**config.mk**
```make
export PLATFORM = asap7
export DESIGN_NAME = bufg_gt_ctrl_flat
export DESIGN_NICKNAME = d
export VERILOG_FILES = /design/src/rtl/bufg_gt_ctrl_pkg.sv /design/src/rtl/bufg_gt_ctrl_if.sv /design/src/rtl/bufg_gt_ctrl.sv /design/src/flat_wrapper.sv
export SDC_FILE = /design/constraint.sdc
export NUM_CORES = 1
export LEC_CHECK = 0
export BUFFER_PORTS_ARGS = -buffer_cell BUFx2_ASAP7_75t_R
export CORE_ASPECT_RATIO = 0.9
export CORE_UTILIZATION = 51
export CORNER = TC
export DETAILED_ROUTE_END_ITERATION = 7
export PLACE_DENSITY_LB_ADDON = 0.25
export SLEW_MARGIN = 10
export SYNTH_ARGS = -nofsm -noshare
export SYNTH_HDL_FRONTEND = slang
export SYNTH_SLANG_ARGS = --single-unit
```
**constraint.sdc**
```tcl
# times in ps, capacitances in fF
create_clock -name clk -period 210 [get_ports clk]
set_input_delay 21 -clock clk [delete_from_list [all_inputs] [get_ports clk]]
set_output_delay 21 -clock clk [all_outputs]
set_load 1 [all_outputs]
```
**src/rtl/bufg_gt_ctrl_pkg.sv**
```systemverilog
// Shared types and constants for the GT clock divide buffer sequencer.
// DIV code n selects divide-by-(n+1).
package bufg_gt_ctrl_pkg;

  typedef enum logic [2:0] {
    RST_HOLD,
    IDLE,
    GATE,
    CLEAR,
    RELEASE,
    ENABLE,
    DONE
  } state_t;

  localparam logic [2:0] DIV1 = 3'd0;
  localparam logic [2:0] DIV2 = 3'd1;
  localparam logic [2:0] DIV3 = 3'd2;
  localparam logic [2:0] DIV4 = 3'd3;
  localparam logic [2:0] DIV5 = 3'd4;
  localparam logic [2:0] DIV6 = 3'd5;
  localparam logic [2:0] DIV7 = 3'd6;
  localparam logic [2:0] DIV8 = 3'd7;

  localparam int GATE_CYC_DEF   = 4;
  localparam int CLR_CYC_DEF    = 2;
  localparam int SETTLE_CYC_DEF = 4;
  localparam int EN_CYC_DEF     = 16;
  localparam int CNT_W_DEF      = 5;

endpackage

```
**src/rtl/bufg_gt_ctrl_if.sv**
```systemverilog
// Request handshake plus buffer control pins between requester, sequencer and GT divide buffer.
// master = requester side, slave = sequencer side.
interface bufg_gt_ctrl_if;

  logic       req;
  logic [2:0] div_new;
  logic       ack;
  logic       busy;
  logic       ready;
  logic       ce;
  logic       cemask;
  logic       clr;
  logic       clrmask;
  logic [2:0] div;

  modport master (
    output req, div_new,
    input  ack, busy, ready, ce, cemask, clr, clrmask, div
  );

  modport slave (
    input  req, div_new,
    output ack, busy, ready, ce, cemask, clr, clrmask, div
  );

endinterface

```
**src/rtl/bufg_gt_ctrl.sv**
```systemverilog
// Glitch-free power-up and divide-ratio change sequencer for a GT clock divide buffer.
// Optional macro BUFG_GT_CTRL_SAME_DIV_SKIP_EN: requests for the current DIV acknowledge without a sequence.
module bufg_gt_ctrl
  import bufg_gt_ctrl_pkg::*;
#(
  parameter logic [2:0] DIV_INIT   = DIV1,
  parameter int         GATE_CYC   = GATE_CYC_DEF,
  parameter int         CLR_CYC    = CLR_CYC_DEF,
  parameter int         SETTLE_CYC = SETTLE_CYC_DEF,
  parameter int         EN_CYC     = EN_CYC_DEF,
  parameter int         CNT_W      = CNT_W_DEF
) (
  input  logic          clk,
  input  logic          rst,
  bufg_gt_ctrl_if.slave bus
);

  localparam logic [CNT_W-1:0] GATE_LD   = CNT_W'(GATE_CYC - 1);
  localparam logic [CNT_W-1:0] CLR_LD    = CNT_W'(CLR_CYC - 1);
  localparam logic [CNT_W-1:0] SETTLE_LD = CNT_W'(SETTLE_CYC - 1);
  localparam logic [CNT_W-1:0] EN_LD     = CNT_W'(EN_CYC - 1);

  state_t           state_q, state_d;
  logic [CNT_W-1:0] cnt_q, cnt_d;
  logic             from_req_q, from_req_d;
  logic             capture;
  logic [2:0]       div_nxt_q;

  logic             ce_q, ce_d;
  logic             clr_q, clr_d;
  logic             ack_q, ack_d;
  logic             busy_q, busy_d;
  logic             ready_q, ready_d;
  logic [2:0]       div_q, div_d;

  always_comb begin
    state_d    = state_q;
    cnt_d      = (cnt_q == '0) ? '0 : cnt_q - CNT_W'(1);
    from_req_d = from_req_q;
    capture    = 1'b0;

    case (state_q)
      RST_HOLD: if (cnt_q == '0) begin
        state_d = RELEASE;
        cnt_d   = SETTLE_LD;
      end
      IDLE: if (bus.req) begin
        capture    = 1'b1;
        from_req_d = 1'b1;
`ifdef BUFG_GT_CTRL_SAME_DIV_SKIP_EN
        if (bus.div_new == div_q) begin
          state_d = DONE;
        end else begin
          state_d = GATE;
          cnt_d   = GATE_LD;
        end
`else
        state_d = GATE;
        cnt_d   = GATE_LD;
`endif
      end
      GATE: if (cnt_q == '0) begin
        state_d = CLEAR;
        cnt_d   = CLR_LD;
      end
      CLEAR: if (cnt_q == '0) begin
        state_d = RELEASE;
        cnt_d   = SETTLE_LD;
      end
      RELEASE: if (cnt_q == '0) begin
        state_d = ENABLE;
        cnt_d   = EN_LD;
      end
      ENABLE: if (cnt_q == '0) begin
        state_d    = from_req_q ? DONE : IDLE;
        from_req_d = 1'b0;
      end
      DONE: if (!bus.req) begin
        state_d = IDLE;
      end
      default: state_d = RST_HOLD;
    endcase

    // Outputs are decoded from the next state so each flop matches the state it enters.
    ce_d    = 1'b0;
    clr_d   = 1'b0;
    ack_d   = 1'b0;
    busy_d  = 1'b1;
    ready_d = 1'b0;
    div_d   = div_q;

    case (state_d)
      RST_HOLD: clr_d = 1'b1;
      IDLE: begin
        ce_d    = 1'b1;
        busy_d  = 1'b0;
        ready_d = 1'b1;
      end
      CLEAR: clr_d = 1'b1;
      ENABLE: ce_d = 1'b1;
      DONE: begin
        ce_d    = 1'b1;
        ack_d   = 1'b1;
        busy_d  = 1'b0;
        ready_d = 1'b1;
      end
      default: ;
    endcase

    // DIV only moves on CLEAR entry, when CLR is asserting in the same cycle.
    if (state_d == CLEAR && state_q != CLEAR) begin
      div_d = div_nxt_q;
    end
  end

  always_ff @(posedge clk or posedge rst) begin
    if (rst) begin
      state_q    <= RST_HOLD;
      cnt_q      <= CLR_LD;
      from_req_q <= 1'b0;
      ce_q       <= 1'b0;
      clr_q      <= 1'b1;
      ack_q      <= 1'b0;
      busy_q     <= 1'b1;
      ready_q    <= 1'b0;
      div_q      <= DIV_INIT;
    end else begin
      state_q    <= state_d;
      cnt_q      <= cnt_d;
      from_req_q <= from_req_d;
      ce_q       <= ce_d;
      clr_q      <= clr_d;
      ack_q      <= ack_d;
      busy_q     <= busy_d;
      ready_q    <= ready_d;
      div_q      <= div_d;
    end
  end

  // Captured ratio is only consumed after a reset-free trip through GATE, so it needs no reset.
  always_ff @(posedge clk) begin
    if (capture) begin
      div_nxt_q <= bus.div_new;
    end
  end

  assign bus.ce      = ce_q;
  assign bus.cemask  = 1'b0;
  assign bus.clr     = clr_q;
  assign bus.clrmask = 1'b0;
  assign bus.div     = div_q;
  assign bus.ack     = ack_q;
  assign bus.busy    = busy_q;
  assign bus.ready   = ready_q;

endmodule

```
**src/flat_wrapper.sv**
```systemverilog
// flat-port wrapper written by rule: the top's interface ports become plain ports
module bufg_gt_ctrl_flat import bufg_gt_ctrl_pkg::*;
#(
  parameter logic [2:0] DIV_INIT   = DIV1,
  parameter int         GATE_CYC   = GATE_CYC_DEF,
  parameter int         CLR_CYC    = CLR_CYC_DEF,
  parameter int         SETTLE_CYC = SETTLE_CYC_DEF,
  parameter int         EN_CYC     = EN_CYC_DEF,
  parameter int         CNT_W      = CNT_W_DEF
)
  (clk, rst, bus_req, bus_div_new, bus_ack, bus_busy, bus_ready, bus_ce, bus_cemask, bus_clr, bus_clrmask, bus_div);
  bufg_gt_ctrl_if bus_i ();
  input  logic clk;
  input  logic rst;
  input wire logic [$bits(bus_i.req)-1:0] bus_req;
  input wire logic [$bits(bus_i.div_new)-1:0] bus_div_new;
  output wire logic [$bits(bus_i.ack)-1:0] bus_ack;
  output wire logic [$bits(bus_i.busy)-1:0] bus_busy;
  output wire logic [$bits(bus_i.ready)-1:0] bus_ready;
  output wire logic [$bits(bus_i.ce)-1:0] bus_ce;
  output wire logic [$bits(bus_i.cemask)-1:0] bus_cemask;
  output wire logic [$bits(bus_i.clr)-1:0] bus_clr;
  output wire logic [$bits(bus_i.clrmask)-1:0] bus_clrmask;
  output wire logic [$bits(bus_i.div)-1:0] bus_div;
  assign bus_i.req = bus_req;
  assign bus_i.div_new = bus_div_new;
  assign bus_ack = bus_i.ack;
  assign bus_busy = bus_i.busy;
  assign bus_ready = bus_i.ready;
  assign bus_ce = bus_i.ce;
  assign bus_cemask = bus_i.cemask;
  assign bus_clr = bus_i.clr;
  assign bus_clrmask = bus_i.clrmask;
  assign bus_div = bus_i.div;
  bufg_gt_ctrl #(.DIV_INIT(DIV_INIT), .GATE_CYC(GATE_CYC), .CLR_CYC(CLR_CYC), .SETTLE_CYC(SETTLE_CYC), .EN_CYC(EN_CYC), .CNT_W(CNT_W)) u_core (.clk(clk), .rst(rst), .bus(bus_i));
endmodule
```
# Yosys cells after proc, flatten, opt, wreduce, memory -nomap -nowiden
# Index checks and enable logic that the tools add are counted.
# Widths: inputs -> output; s select.
# word_totals
reg_bits	20
input_bits	6
elab_cells	58
# classes
addsub	1
n_eq_ne	13
muxes	24
reduce_logical	10
# op_table
cell	n
$mux 5	5
$mux 3	7
$pmux 5 s4	1
$pmux 3 s6	1
$eq 3x3->1 const B	5
$eq 3x2->1 const B	3
$mux 1	9
$eq 3x1->1 const B	2
$logic_not 3->1	2
$reduce_or 2->1	3
$logic_not 5->1	1
$sub 5x1->5 const B	1
$ne 3x2->1 const B	1
$reduce_and 3->1	1
$reduce_or 3->1	1
$ne 2x1->1 const B	1
$ne 2x2->1 const B	1
$pmux 1 s2	1
$reduce_bool 2->1	1
$logic_and 1x1->1	1

# Logic depth before layout (Yosys ltp)
# Gate-level depths: netlist (run 1).
# depth
ltp_word	6
depth_mapped	5
depth_no_buf	4

# Worst setup path after synthesis (run 1)
# Ideal clock, no wire load.
# synth_timing
path_kind	reg2reg
start	register u_core.cnt_q[0]
end	register u_core.ready_q, in the netlist u_core.bus.ready
t_arrival_ps	196.9
required_ps	181.4
slack_ps	-15.4
stages_incl_launch_ff	5
n_path_buf	0
cell_sequence	DFFASRHQNx1 -> AND4x2 -> NAND2x2 -> OR4x1 -> NAND3x1
# synth_via
elab_chain_cells	6
# synth_rtl
item	line	text
from (decl)	bufg_gt_ctrl.sv:24	logic [CNT_W-1:0] cnt_q, cnt_d;
from (signal assigned)	bufg_gt_ctrl.sv:129	cnt_q <= cnt_d;
$logic_not 5->1 (*)	--	
$mux 3, on equally long branches	--	
$pmux 3 s6 (*)	bufg_gt_ctrl.sv:42	case (state_q)
$eq 3x1->1 / $eq 3x3->1 (equally long branches)	bufg_gt_ctrl.sv:92	case (state_d)
$reduce_or 2->1 (no line) (*)	--	
$mux 1 (*)	bufg_gt_ctrl.sv:92	
via u_core.ready_d	bufg_gt_ctrl.sv:33	logic ready_q, ready_d;
to (signal assigned)	bufg_gt_ctrl.sv:135	ready_q <= ready_d;
to (decl)	bufg_gt_ctrl.sv:33	
# Mark *: on every way through the listed nets, which the timed path passes. The rest lies on a longest branch.
# A chain may end at the register's enable or synchronous reset.

# Final worst setup path (run 1)
# layout_timing
start	register u_core.cnt_q[3]
end	register u_core.ack_q, in the netlist u_core.bus.ack
# layout_via
elab_chain_cells	5
# layout_rtl
item	line	text
$logic_not 5->1 (*)	--	
$mux 3, on equally long branches	--	
$pmux 3 s6 (*)	bufg_gt_ctrl.sv:42	
$eq 3x3->1 (*)	bufg_gt_ctrl.sv:92	
$mux 1 (*)	bufg_gt_ctrl.sv:92	
via u_core.ack_d	bufg_gt_ctrl.sv:31	logic ack_q, ack_d;
to (signal assigned)	bufg_gt_ctrl.sv:133	ack_q <= ack_d;
to (decl)	bufg_gt_ctrl.sv:31	
# Marks and branches as above.

==> results of run 1 <==
-- Yosys cell counts (all sizes together) --
library cell / instances
DFFASRHQN: 17
INV: 16
AO21: 8
BUF: 7
NAND2: 7
NOR2: 7
AND3: 5
AND4: 4
OA211: 4
OA21: 4
OAI21: 4
DFFHQN: 3
OR3: 3
OR4: 3
XNOR2: 3
AND2: 2
AND5: 2
AO32: 2
AO221: 1
AOI211: 1
AOI21: 1
NAND3: 1
OAI22: 1
TIEHI: 1
TIELO: 1
XOR2: 1
-- per-stage QoR --
step	worst slack (ps)	setup TNS, ps	cells
finish	-8.46	-58.9	205
CTS	-11.6	-66.2	202
floorplan	-9.12	-70.7	126
global placement	-5.16	-33.9	188
global route	-11.9	-110	205
detailed placement	-8.15	-62.7	188
-- per-layer routing --
| metal | wire, µm | vias to the layer above |
|---|---|---|
| M1 | - | 464 |
| M2 | 100 | 634 |
| M3 | 150 | 65 |
| M4 | 22 | 15 |
| M5 | 9 | 0 |
| M6 | 0 | 0 |
| M7 | 0 | - |
-- flip-flops by register name, indices dropped and copies added (netlist names) --
signal and cells:
u_core.bus.ce 1, u_core.bus.ready 1, u_core.state_q 3, u_core.from_req_q 1, u_core.bus.busy 1, u_core.cnt_q 5
u_core.bus.ack 1, u_core.div_nxt_q 3, u_core.bus.div 3, u_core.bus.clr 1
-- report_power, final --
group	leakage, nW	switching [mW]	internal, mW	total, mW
sequential	3.55	0.0334	0.174	0.208
clock	0.341	0.0350	0.0235	0.0585
combinational	12.3	0.165	0.197	0.361
total	16.2	0.233	0.394	0.627
-- worst max-delay path by stage --
stage                                   end  slack, ps  cells past startpoint
after floorplan              u_core.bus.ack         -9                      4
after global placement       u_core.bus.ack         -5                      4
after detailed placement     u_core.bus.clr         -8                      4
after CTS                 u_core.bus.div[0]        -12                      3
after global routing        u_core.cnt_q[0]        -12                      5
final                        u_core.bus.ack         -8                      4
-- area by class of cell --
cell class / count / share of cell area (%)
multi-input cells: 64 / 33.7
flip-flops and latches: 20 / 34.4
repair buffers: 44 / 17.7
tie cells: 19 / 3.90
clock buffers: 4 / 1.57
well taps: 38 / 5.20
inverters: 16 / 3.49
-- worst register-to-register path, delay by kind of cell (launching register included) --
family / cells / stage delay (ps)
buf+inv: 1 / 27
simple gates: 2 / 82
compound gates: 1 / 21
flops: 1 / 73
-- logic make-up (layout without fill, tap and decap cells) --
logic type      count (synthesis)  count (layout)  share of synthesized area (%)
compound gates                 26              26                           18.5
xor+xnor                        4               4                           4.22
buf+inv                        23              64                           8.35
flops                          20              20                           47.1
other cells                     2              19                          0.563
simple gates                   34              34                           21.3
-- timing repair --
action | in CTS | in global routing
setup buffers | 5 | 3
resized for setup | 2 | 1
endpoints found under the hold margin | 12 | 0
gates cloned | 1 | 0
setup endpoints to repair | 15 | 16
pin swaps | 5 | 3
hold buffers | 4 | 0
==> flow_metrics.py, run 1 <==
metrics = {
    "sta": {
        "rsz0062_at_grt": "yes",
        "finClkSkew_ps": 3.86,
        "finalCriticalPeriod_ps": 218,
        "period_share_pct": 104,
        "maxSlewViolCount": 0,
        "worstMarginPinSlew_ps": 119,
        "relSlewSlack_pct": 62.9,
        "holdWs_ps": 6.70,
        "finalSetupViolCount": 13,
        "fin_ws_ps": -8.46,
        "hold_viol": 0,
        "fmax_mhz": 4580,
    },
    "grt": {
        "grt_busiest_layer": "M3",
        "grt_pass1_wl_um": 480,
        "grt_usage_pct": 6.84,
        "grt_pass1_vias": 1116,
        "grt_use_m3_pct": 15.1,
        "grt_overflow": 0,
        "gr-usage-m2_pct": 14.0,
        "use_m4_pct": 2.02,
        "grt_max_degree": 14,
    },
    "final_layout": {
        "drive_gt1_share_pct": 42.5,
        "layout_common_cells": "BUFx3, BUFx2, DFFASRHQNx1, TIEHIx1, INVx1",
        "fill_cells": 164,
        "multi_input_area_um2": 7.19,
        "syn2layout_area_growth_pct": 37.1,
        "fin_nets": 174,
        "diodes": 0,
        "layout_commonest_cell": "BUFx3",
        "final-seq-area_um2": 7.32,
        "finish.utilization_pct": 71.9,
        "stdcell_area_um2": 21.3,
    },
    "worst_setup_path": {
        "rrSetupSlack_ps": -8,
        "crit_slowest_cell": "DFFASRHQNx1",
        "r2r_end": "u_core.bus.ack",
        "r2r-start": "u_core.cnt_q[3]",
        "reg2reg_depth": 4,
        "cp_num_buf_inv": 1,
        "cp_top_family": "simple AND/OR/NAND/NOR gates",
        "cp-end-kind": "register",
        "cp-startpoint": "u_core.cnt_q[3]",
        "cp-start-kind": "register",
        "crit_arrival_ps": 250,
        "worstSetupPathType": "reg2reg",
        "critPathRequiredTime_ps": 242,
        "crit_path_max_incr_delay_ps": 73,
        "cp_cell_sequence": "AND5x2 > BUFx3 > AND4x1 > OA21x2",
        "critPathMaxFanout": 5,
    },
    "run_status": {
        "violations": "negative setup slack",
        "status": "finished with violations",
    },
    "route": {
        "viasPerCell": 5.75,
        "ant_nets": 0,
        "drt_iter0_drc": 47,
        "drc_errors": 0,
        "wl_um": 283,
        "wire_per_inst_um": 1.38,
        "route.vias.total": 1178,
        "drtPass1Iterations": 2,
    },
    "clocking": {
        "clkSinkCount": 20,
        "root_buffer": "BUFx2",
        "cts_buffer_depth": 2,
        "cts_tree": "built",
        "path_clk_slew_ps": 35,
        "htree_levels": 1,
        "insertion_delay_ps": 46,
        "numCtsBuffers": 3,
    },
    "power_and_ir_drop": {
        "finalPower_mw": 0.627,
        "power.density_mw_per_mm2": 29500,
        "vdd_drop_max_uv": 16800,
        "leakagePower_nw": 16.2,
    },
    "logic_synthesis": {
        "ys_top_cells_by_area": "DFFASRHQNx1, DFFHQNx1, INVx1",
        "netlist_area_um2": 15.5,
        "synth_area_leader_cell": "DFFASRHQNx1",
        "yosys.area.top_type_share_pct": 41.5,
        "syn_inst": 109,
        "yosys.cell_types.count": 33,
        "synth-seq-area-share_pct": 47.1,
        "ys_ff_latch": 20,
        "synth.avg_cell_area_um2": 0.143,
        "yosys_warnings": 1,
    },
    "hold_path": {
        "holdPathEnd": "u_core.div_nxt_q[2]",
        "hold_depth": 3,
        "hp-start": "bus_div_new[2]",
        "hold_path_class": "in2reg",
    },
    "floorplan": {
        "io_pins": 16,
        "dieArea_um2": 56.6,
        "die_x_um": 7.82,
        "die_h_um": 7.24,
        "core_area_um2": 29.6,
        "floorplan.initialDensity_pct": 52.4,
        "rows": 19,
    },
    "placement": {
        "post_dp_cell_area_um2": 19.7,
        "place_congestion": 0.472,
        "hpwl_um": 212,
        "port_buffers": 13,
    },
    "job": {
        "maxCapViolCount": 0,
    },
}
Power figures use the tool's default switching activity.
==> run 2: changes to the inputs <==
--- a/config.mk
+++ b/config.mk
@@ -5,9 +5,12 @@
 export SDC_FILE = /design/constraint.sdc
 export NUM_CORES = 1
 export LEC_CHECK = 0
+export ABC_AREA = 1
 export BUFFER_PORTS_ARGS = -buffer_cell BUFx2_ASAP7_75t_R
+export CELL_PAD_IN_SITES_DETAIL_PLACEMENT = 1
+export CELL_PAD_IN_SITES_GLOBAL_PLACEMENT = 1
 export CORE_ASPECT_RATIO = 0.9
-export CORE_UTILIZATION = 51
+export CORE_UTILIZATION = 41
 export CORNER = TC
 export DETAILED_ROUTE_END_ITERATION = 7
 export PLACE_DENSITY_LB_ADDON = 0.25
==> run 2 against run 1 <==
The run still ends with negative setup slack unresolved. Critical path depth rose by 7. Area after synthesis rose by 15%. Global-route usage rose by 0.30 points. Largest cell class is now multi-input combinational cells. Largest power group unchanged.
==> flow_metrics.py, run 2 <==
metrics = {
    "run_status": {
        "status": "finished with violations",
        "violations": "negative setup slack",
    },
    "hold_path": {
        "hp-start": "bus_div_new[2]",
        "hold_path_class": "in2reg",
    },
    "logic_synthesis": {
        "yosys.area.top_type_share_pct": 35.9,
        "ys.flop_type": "DFFASRHQNx1",
        "yosys_warnings": 1,
        "yosys.cell_types.count": 26,
        "netlist_top_cells_count": "INVx1, NAND2x1, DFFASRHQNx1",
        "ys_ff_latch": 20,
        "synth.avg_cell_area_um2": 0.134,
        "ys_top_cells_by_area": "DFFASRHQNx1, NAND2x1, AOI21x1",
        "synth_area_leader_cell": "DFFASRHQNx1",
        "synth-seq-area-share_pct": 40.8,
        "synthArstFlopShare_pct": 85.0,
        "syn_inst": 134,
        "netlist_area_um2": 17.9,
        "post-synth-top-count-cell": "INVx1",
    },
    "placement": {
        "dp_slack_ps": -79.1,
        "port_buffers": 13,
        "place_inst": 236,
        "place_congestion": 0.477,
        "post_dp_cell_area_um2": 23.8,
        "hpwl_um": 300,
    },
    "worst_setup_path": {
        "critPathMaxFanout": 7,
        "critPathMostFrequentCell": "NAND2x2",
        "critPathRequiredTime_ps": 242,
        "worstSetupPathType": "reg2reg",
        "crit_path_max_incr_delay_ps": 83,
        "cp-startpoint": "u_core.state_q[0]",
        "cp_cell_sequence": "BUFx6f > NOR2x2 > NAND2x2 > INVx3 > NAND2x2 > NAND3x1 > AOI21x1 > BUFx6f > NAND2x2 > OAI21x1 > INVx2",
        "crit_arrival_ps": 315,
        "cp-end-kind": "register",
        "crit_slowest_cell": "DFFASRHQNx1",
        "r2r-start": "u_core.state_q[0]",
        "cp-start-kind": "register",
    },
    "clocking": {
        "path_clk_slew_ps": 36,
        "clkSinkCount": 20,
        "root_buffer": "BUFx2",
        "insertion_delay_ps": 49,
        "cts_buffer_depth": 2,
        "numCtsBuffers": 3,
        "htree_levels": 1,
        "cts_tree": "built",
    },
    "route": {
        "wire_per_inst_um": 1.76,
        "drc_errors": 0,
        "viasPerCell": 5.52,
        "wl_um": 442,
        "route.vias.total": 1386,
        "drtPass1Iterations": 2,
        "ant_nets": 0,
        "drt_iter0_drc": 8,
    },
    "power_and_ir_drop": {
        "vdd_drop_max_uv": 9450,
        "netSwitchingFraction_pct": 44.8,
        "combPwrFrac_pct": 69.2,
        "finalPower_mw": 0.867,
        "pwr-share-clk_pct": 6.8,
        "p_int_mw": 0.478,
        "power.density_mw_per_mm2": 33100,
        "leakagePower_nw": 21.5,
        "switching_power_mw": 0.389,
        "p_seq_share_pct": 23.9,
    },
    "floorplan": {
        "io_pins": 16,
        "die_h_um": 8.27,
        "floorplan.initialDensity_pct": 43.7,
        "core_area_um2": 41.1,
        "dieArea_um2": 74.2,
        "die_x_um": 8.97,
        "rows": 22,
    },
    "sta": {
        "finalCriticalPeriod_ps": 282,
        "finClkSkew_ps": 4.53,
        "rsz0062_at_grt": "yes",
        "maxSlewViolCount": 0,
        "setup_tns_ps": -844,
        "worstMarginPinSlew_ps": 106,
        "hold_viol": 0,
        "relSlewSlack_pct": 66.7,
        "period_share_pct": 134,
        "fin_ws_ps": -72.1,
        "finalSetupViolCount": 20,
        "fmax_mhz": 3540,
    },
    "grt": {
        "grt_usage_pct": 7.13,
        "grt_busiest_layer": "M2",
        "use_m4_pct": 1.77,
        "gr-usage-m2_pct": 15.5,
        "grt_use_m3_pct": 15.4,
        "grt_pass1_vias": 1376,
        "grt_overflow": 0,
        "grt_pass1_wl_um": 644,
        "grt_max_degree": 12,
    },
    "final_layout": {
        "drive_gt1_share_pct": 44.0,
        "layout_common_cells": "BUFx3, BUFx2, INVx1, DFFASRHQNx1, TIEHIx1",
        "largest_register": "u_core.cnt_q",
        "stdcell_area_um2": 26.2,
        "syn2layout_area_growth_pct": 46.2,
        "layout_commonest_cell": "BUFx3",
        "finalNonFillerCells": 251,
        "largest_register_ffs": 5,
        "diodes": 0,
        "fill_cells": 319,
        "fin_nets": 214,
    },
    "job": {
        "maxCapViolCount": 0,
    },
}
==> run 2: cell types whose count changed in the layout (fill, tap and decap cells not counted), sizes merged, moves of 4 or more <==
cell   before  now
OA21        4    0
NOR2        7   14
OA211       4    0
AND4        4    0
INV        16   26
AOI21       1   10
NOR3        0    4
BUF        48   61
NAND2       7   21
NAND3       1    5
==> run 2: what timing repair did <==
action / 4_1_cts / 5_1_grt
endpoints found under the setup margin: 20 / 20
resized for setup: 17 / 5
hold buffers: 1 / 2
endpoints found under the hold margin: 7 / 2
setup buffers: 4 / 6
pin swaps: 20 / 1
==> run 2: cells by family after synthesis <==
family                 after synthesis  synth area share [%]
and+or+nand+nor                     55                  32.9
buffers and inverters               31                  9.67
AOI/OAI and AO/OA                   26                  16.1
DFF                                 20                  40.8
other                                2                 0.488
==> run 2: path summary, 6_finish.rpt <==
check	to	slack, ps	depth (start not counted)
setup reg to reg	u_core.bus.busy	-72	11
min in group asynchronous	u_core.bus.ready	5	3
setup / recovery	u_core.bus.busy	-72	11
max in group asynchronous	u_core.bus.ack	132	4
hold / removal	u_core.div_nxt_q[2]	3	3
hold reg to reg	u_core.bus.div[0]	67	3
==> run 2: through the flow <==
step	util, %	hold slack [ps]
after floorplan	-	35.8
after global placement	57.9	46.8
after detailed placement	57.9	47.7
after CTS	61.6	1.34
after global routing	63.8	-0.661
final	63.8	2.70
==> run 2: area by class of cell <==
type	instances	area, µm²	area share [%]
tap	44	1.28	4.89
sequential	20	7.32	27.9
timing repair buffer	57	5.34	20.4
clock buffer	4	0.335	1.28
inverter	26	1.37	5.23
tie	19	0.831	3.17
multi-input combinational	81	9.74	37.2
==> run 2: layer usage <==
layer / share of wire [%] / routed length, µm
M6: 0 / 0
M2: 36 / 158
M7: 0 / 0
M4: 7.5 / 33
M5: 2.5 / 11
M3: 54 / 239
==> run 2: critical path, delay by kind of cell (launching register included) <==
kind / cells / cell delay (ps)
compound gates: 2 / 28
buf+inv: 4 / 77
flops: 1 / 83
simple gates: 5 / 76
==> run 2: power groups by stage <==
stage	registers, mW	clock network, mW	logic [mW]
after detailed placement	0.213	0	0.508
after CTS	0.208	0.0596	0.563
after floorplan	0.214	0	0.333
after global routing	0.211	0.0646	0.628
final	0.207	0.0593	0.600
after global placement	0.211	0	0.498
==> run 3: changes to the inputs <==
--- a/config.mk
+++ b/config.mk
@@ -13,7 +13,7 @@
 export CORE_UTILIZATION = 41
 export CORNER = TC
 export DETAILED_ROUTE_END_ITERATION = 7
-export PLACE_DENSITY_LB_ADDON = 0.25
+export PLACE_DENSITY = 0.78
 export SLEW_MARGIN = 10
 export SYNTH_ARGS = -nofsm -noshare
 export SYNTH_HDL_FRONTEND = slang
==> run 3 against run 2 <==
Total power increased by 0.87%. First-iteration DRC count increased by 88%. Sequential cell count unchanged. Sequential share of layout area decreased by 0.31 points. Design area increased by 1.1%. Via count increased by 4.8%. Critical path depth decreased by 1. Core utilization increased by 0.71 points. The run still ends with negative setup slack unresolved. Sequential power about the same. Register-to-register slack got worse by 3 ps.
==> flow_metrics.py, run 3 (synthesis gave the netlist of run 2 again) <==
metrics = {
    "grt": {
        "grt_overflow": 0,
        "grt_pass1_wl_um": 733,
        "grt_pass1_vias": 1443,
        "grt_max_degree": 13,
        "grt_usage_pct": 8.22,
    },
    "placement": {
        "port_buffers": 13,
        "hpwl_um": 301,
        "dp_slack_ps": -72.8,
        "place_congestion": 0.480,
    },
    "route": {
        "drt_iter0_drc": 15,
        "route.vias.total": 1453,
        "viasPerCell": 5.68,
        "wire_per_inst_um": 1.77,
        "ant_nets": 0,
        "drtPass1Iterations": 2,
        "drc_errors": 0,
        "wl_um": 454,
    },
    "sta": {
        "rsz0062_at_grt": "yes",
        "fmax_mhz": 3510,
        "finClkSkew_ps": 5.31,
        "relSlewSlack_pct": 65.4,
        "worstMarginPinSlew_ps": 111,
        "finalCriticalPeriod_ps": 285,
        "hold_viol": 0,
        "fin_ws_ps": -75.3,
        "period_share_pct": 136,
        "maxSlewViolCount": 0,
        "finalSetupViolCount": 20,
    },
    "worst_setup_path": {
        "cp-startpoint": "u_core.state_q[0]",
        "r2r_end": "u_core.bus.div[0]",
        "critPathMaxFanout": 3,
        "cp_top_family": "simple AND/OR/NAND/NOR gates",
        "cp_cell_sequence": "BUFx6f > BUFx6f > NOR2x2 > NOR2x1 > OAI21x1 > NOR2x1 > NAND2x1 > NOR2x1 > AOI21x1 > NOR2x1",
        "worstSetupPathType": "reg2reg",
        "r2r-start": "u_core.state_q[0]",
        "cp_num_buf_inv": 2,
        "reg2reg_depth": 10,
        "critPathMostFrequentCell": "NOR2x1",
        "crit_arrival_ps": 335,
        "rrSetupSlack_ps": -75,
        "crit_path_max_incr_delay_ps": 85,
        "cp-end-kind": "register",
        "critPathRequiredTime_ps": 259,
        "crit_slowest_cell": "DFFASRHQNx1",
        "cp-start-kind": "register",
    },
    "final_layout": {
        "layout_commonest_cell": "BUFx3",
        "largest_register": "u_core.cnt_q",
        "largest_register_ffs": 5,
        "drive_gt1_share_pct": 44.3,
        "syn2layout_area_growth_pct": 47.8,
        "fin_nets": 219,
        "layout_common_cells": "BUFx3, BUFx2, INVx1, DFFASRHQNx1, TIEHIx1",
        "diodes": 0,
    },
    "hold_path": {
        "hold_path_class": "in2async",
    },
    "clocking": {
        "path_clk_slew_ps": 38,
        "cts_tree": "built",
        "cts_buffer_depth": 2,
        "insertion_delay_ps": 49,
        "numCtsBuffers": 3,
        "htree_levels": 1,
        "clkSinkCount": 20,
        "root_buffer": "BUFx2",
    },
    "floorplan": {
        "rows": 22,
        "core_area_um2": 41.1,
        "dieArea_um2": 74.2,
        "io_pins": 16,
        "die_x_um": 8.97,
        "floorplan.initialDensity_pct": 43.7,
        "die_h_um": 8.27,
    },
    "job": {
        "maxCapViolCount": 0,
    },
    "power_and_ir_drop": {
        "finalPower_mw": 0.874,
        "power.density_mw_per_mm2": 33000,
        "vdd_drop_max_uv": 10300,
        "leakagePower_nw": 22.4,
    },
    "run_status": {
        "status": "finished with violations",
        "violations": "negative setup slack",
    },
}
## run 3: cell count changes in the layout (fill, tap and decap cells not counted)
| cell | change |
|---|---|
| BUFx6f | +2 |
| NAND3x2 | -1 |
| AND2x2 | +1 |
| BUFx2 | +1 |
| INVx3 | +1 |
| NAND3x1 | +1 |
| AND2x4 | -1 |
| BUFx3 | +1 |
| NOR2x1 | +1 |
| INVx5 | +1 |
| NOR2x2 | -1 |
| INVx4 | -1 |
## run 3: through the flow
| stage | utilization (%) | setup TNS (ps) | instance area, µm² | hold WS (ps) | std cells |
|---|---|---|---|---|---|
| floorplan | - | -785 | 18.7 | 35.8 | 151 |
| detailed placement | 57.7 | -845 | 23.7 | 49.7 | 234 |
| global route | 64.6 | -1160 | 26.5 | 6.13 | 256 |
| global placement | 57.7 | -750 | 23.7 | 49.9 | 234 |
| finish | 64.6 | -1018 | 26.5 | 5.51 | 256 |
| CTS | 62.9 | -853 | 25.8 | 0.486 | 250 |
## run 3: layout make-up
class,count,area [µm²]
fill,317,14.6
tie,19,0.831
clock buffer,3,0.219
multi-input combinational,81,9.49
timing repair buffer,62,5.90
clock inverter,1,0.0729
inverter,26,1.39
tap,44,1.28
sequential,20,7.32
## run 3: layer usage
| metal | global-route usage [%] | wire length [µm] | vias to the layer above | part of all wire, % |
|---|---|---|---|---|
| M2 | 16.8 | 163 | 832 | 36 |
| M6 | 0 | 0 | 0 | 0 |
| M1 | - | - | 549 | - |
| M4 | 2.16 | 29 | 12 | 6.4 |
| M7 | 0 | 0 | - | 0 |
| M5 | 1.83 | 9 | 0 | 2.0 |
| M3 | 18.7 | 252 | 60 | 56 |
## run 3: worst max path at each step
stage	slack, ps	endpoint	depth (start not counted)
finish	-75	u_core.bus.div[0]	10
global route	-84	u_core.bus.div[0]	10
CTS	-69	u_core.bus.div[1]	10
detailed placement	-73	u_core.bus.div[0]	9
global placement	-66	u_core.bus.div[2]	9
floorplan	-89	u_core.bus.div[0]	9
## run 3: timing repair
item / in CTS / in global routing
hold buffers: 2 / 2
resized for setup: 16 / 6
pin swaps: 18 / 16
endpoints found under the setup margin: 20 / 20
setup buffers: 11 / 7
hold endpoints to repair: 9 / 2
gates cloned: 0 / 0
## run 3: worst min-delay path: cells and delay by family
| family | cells | cell delay (ps) |
|---|---|---|
| buffers and inverters | 3 | 75 |
## run 3: power breakdown
part,leakage (nW),internal [mW],total [mW],switching (mW)
Sequential,3.58,0.177,0.209,0.0321
Clock,0.281,0.0168,0.0543,0.0374
Combinational,18.5,0.286,0.611,0.325
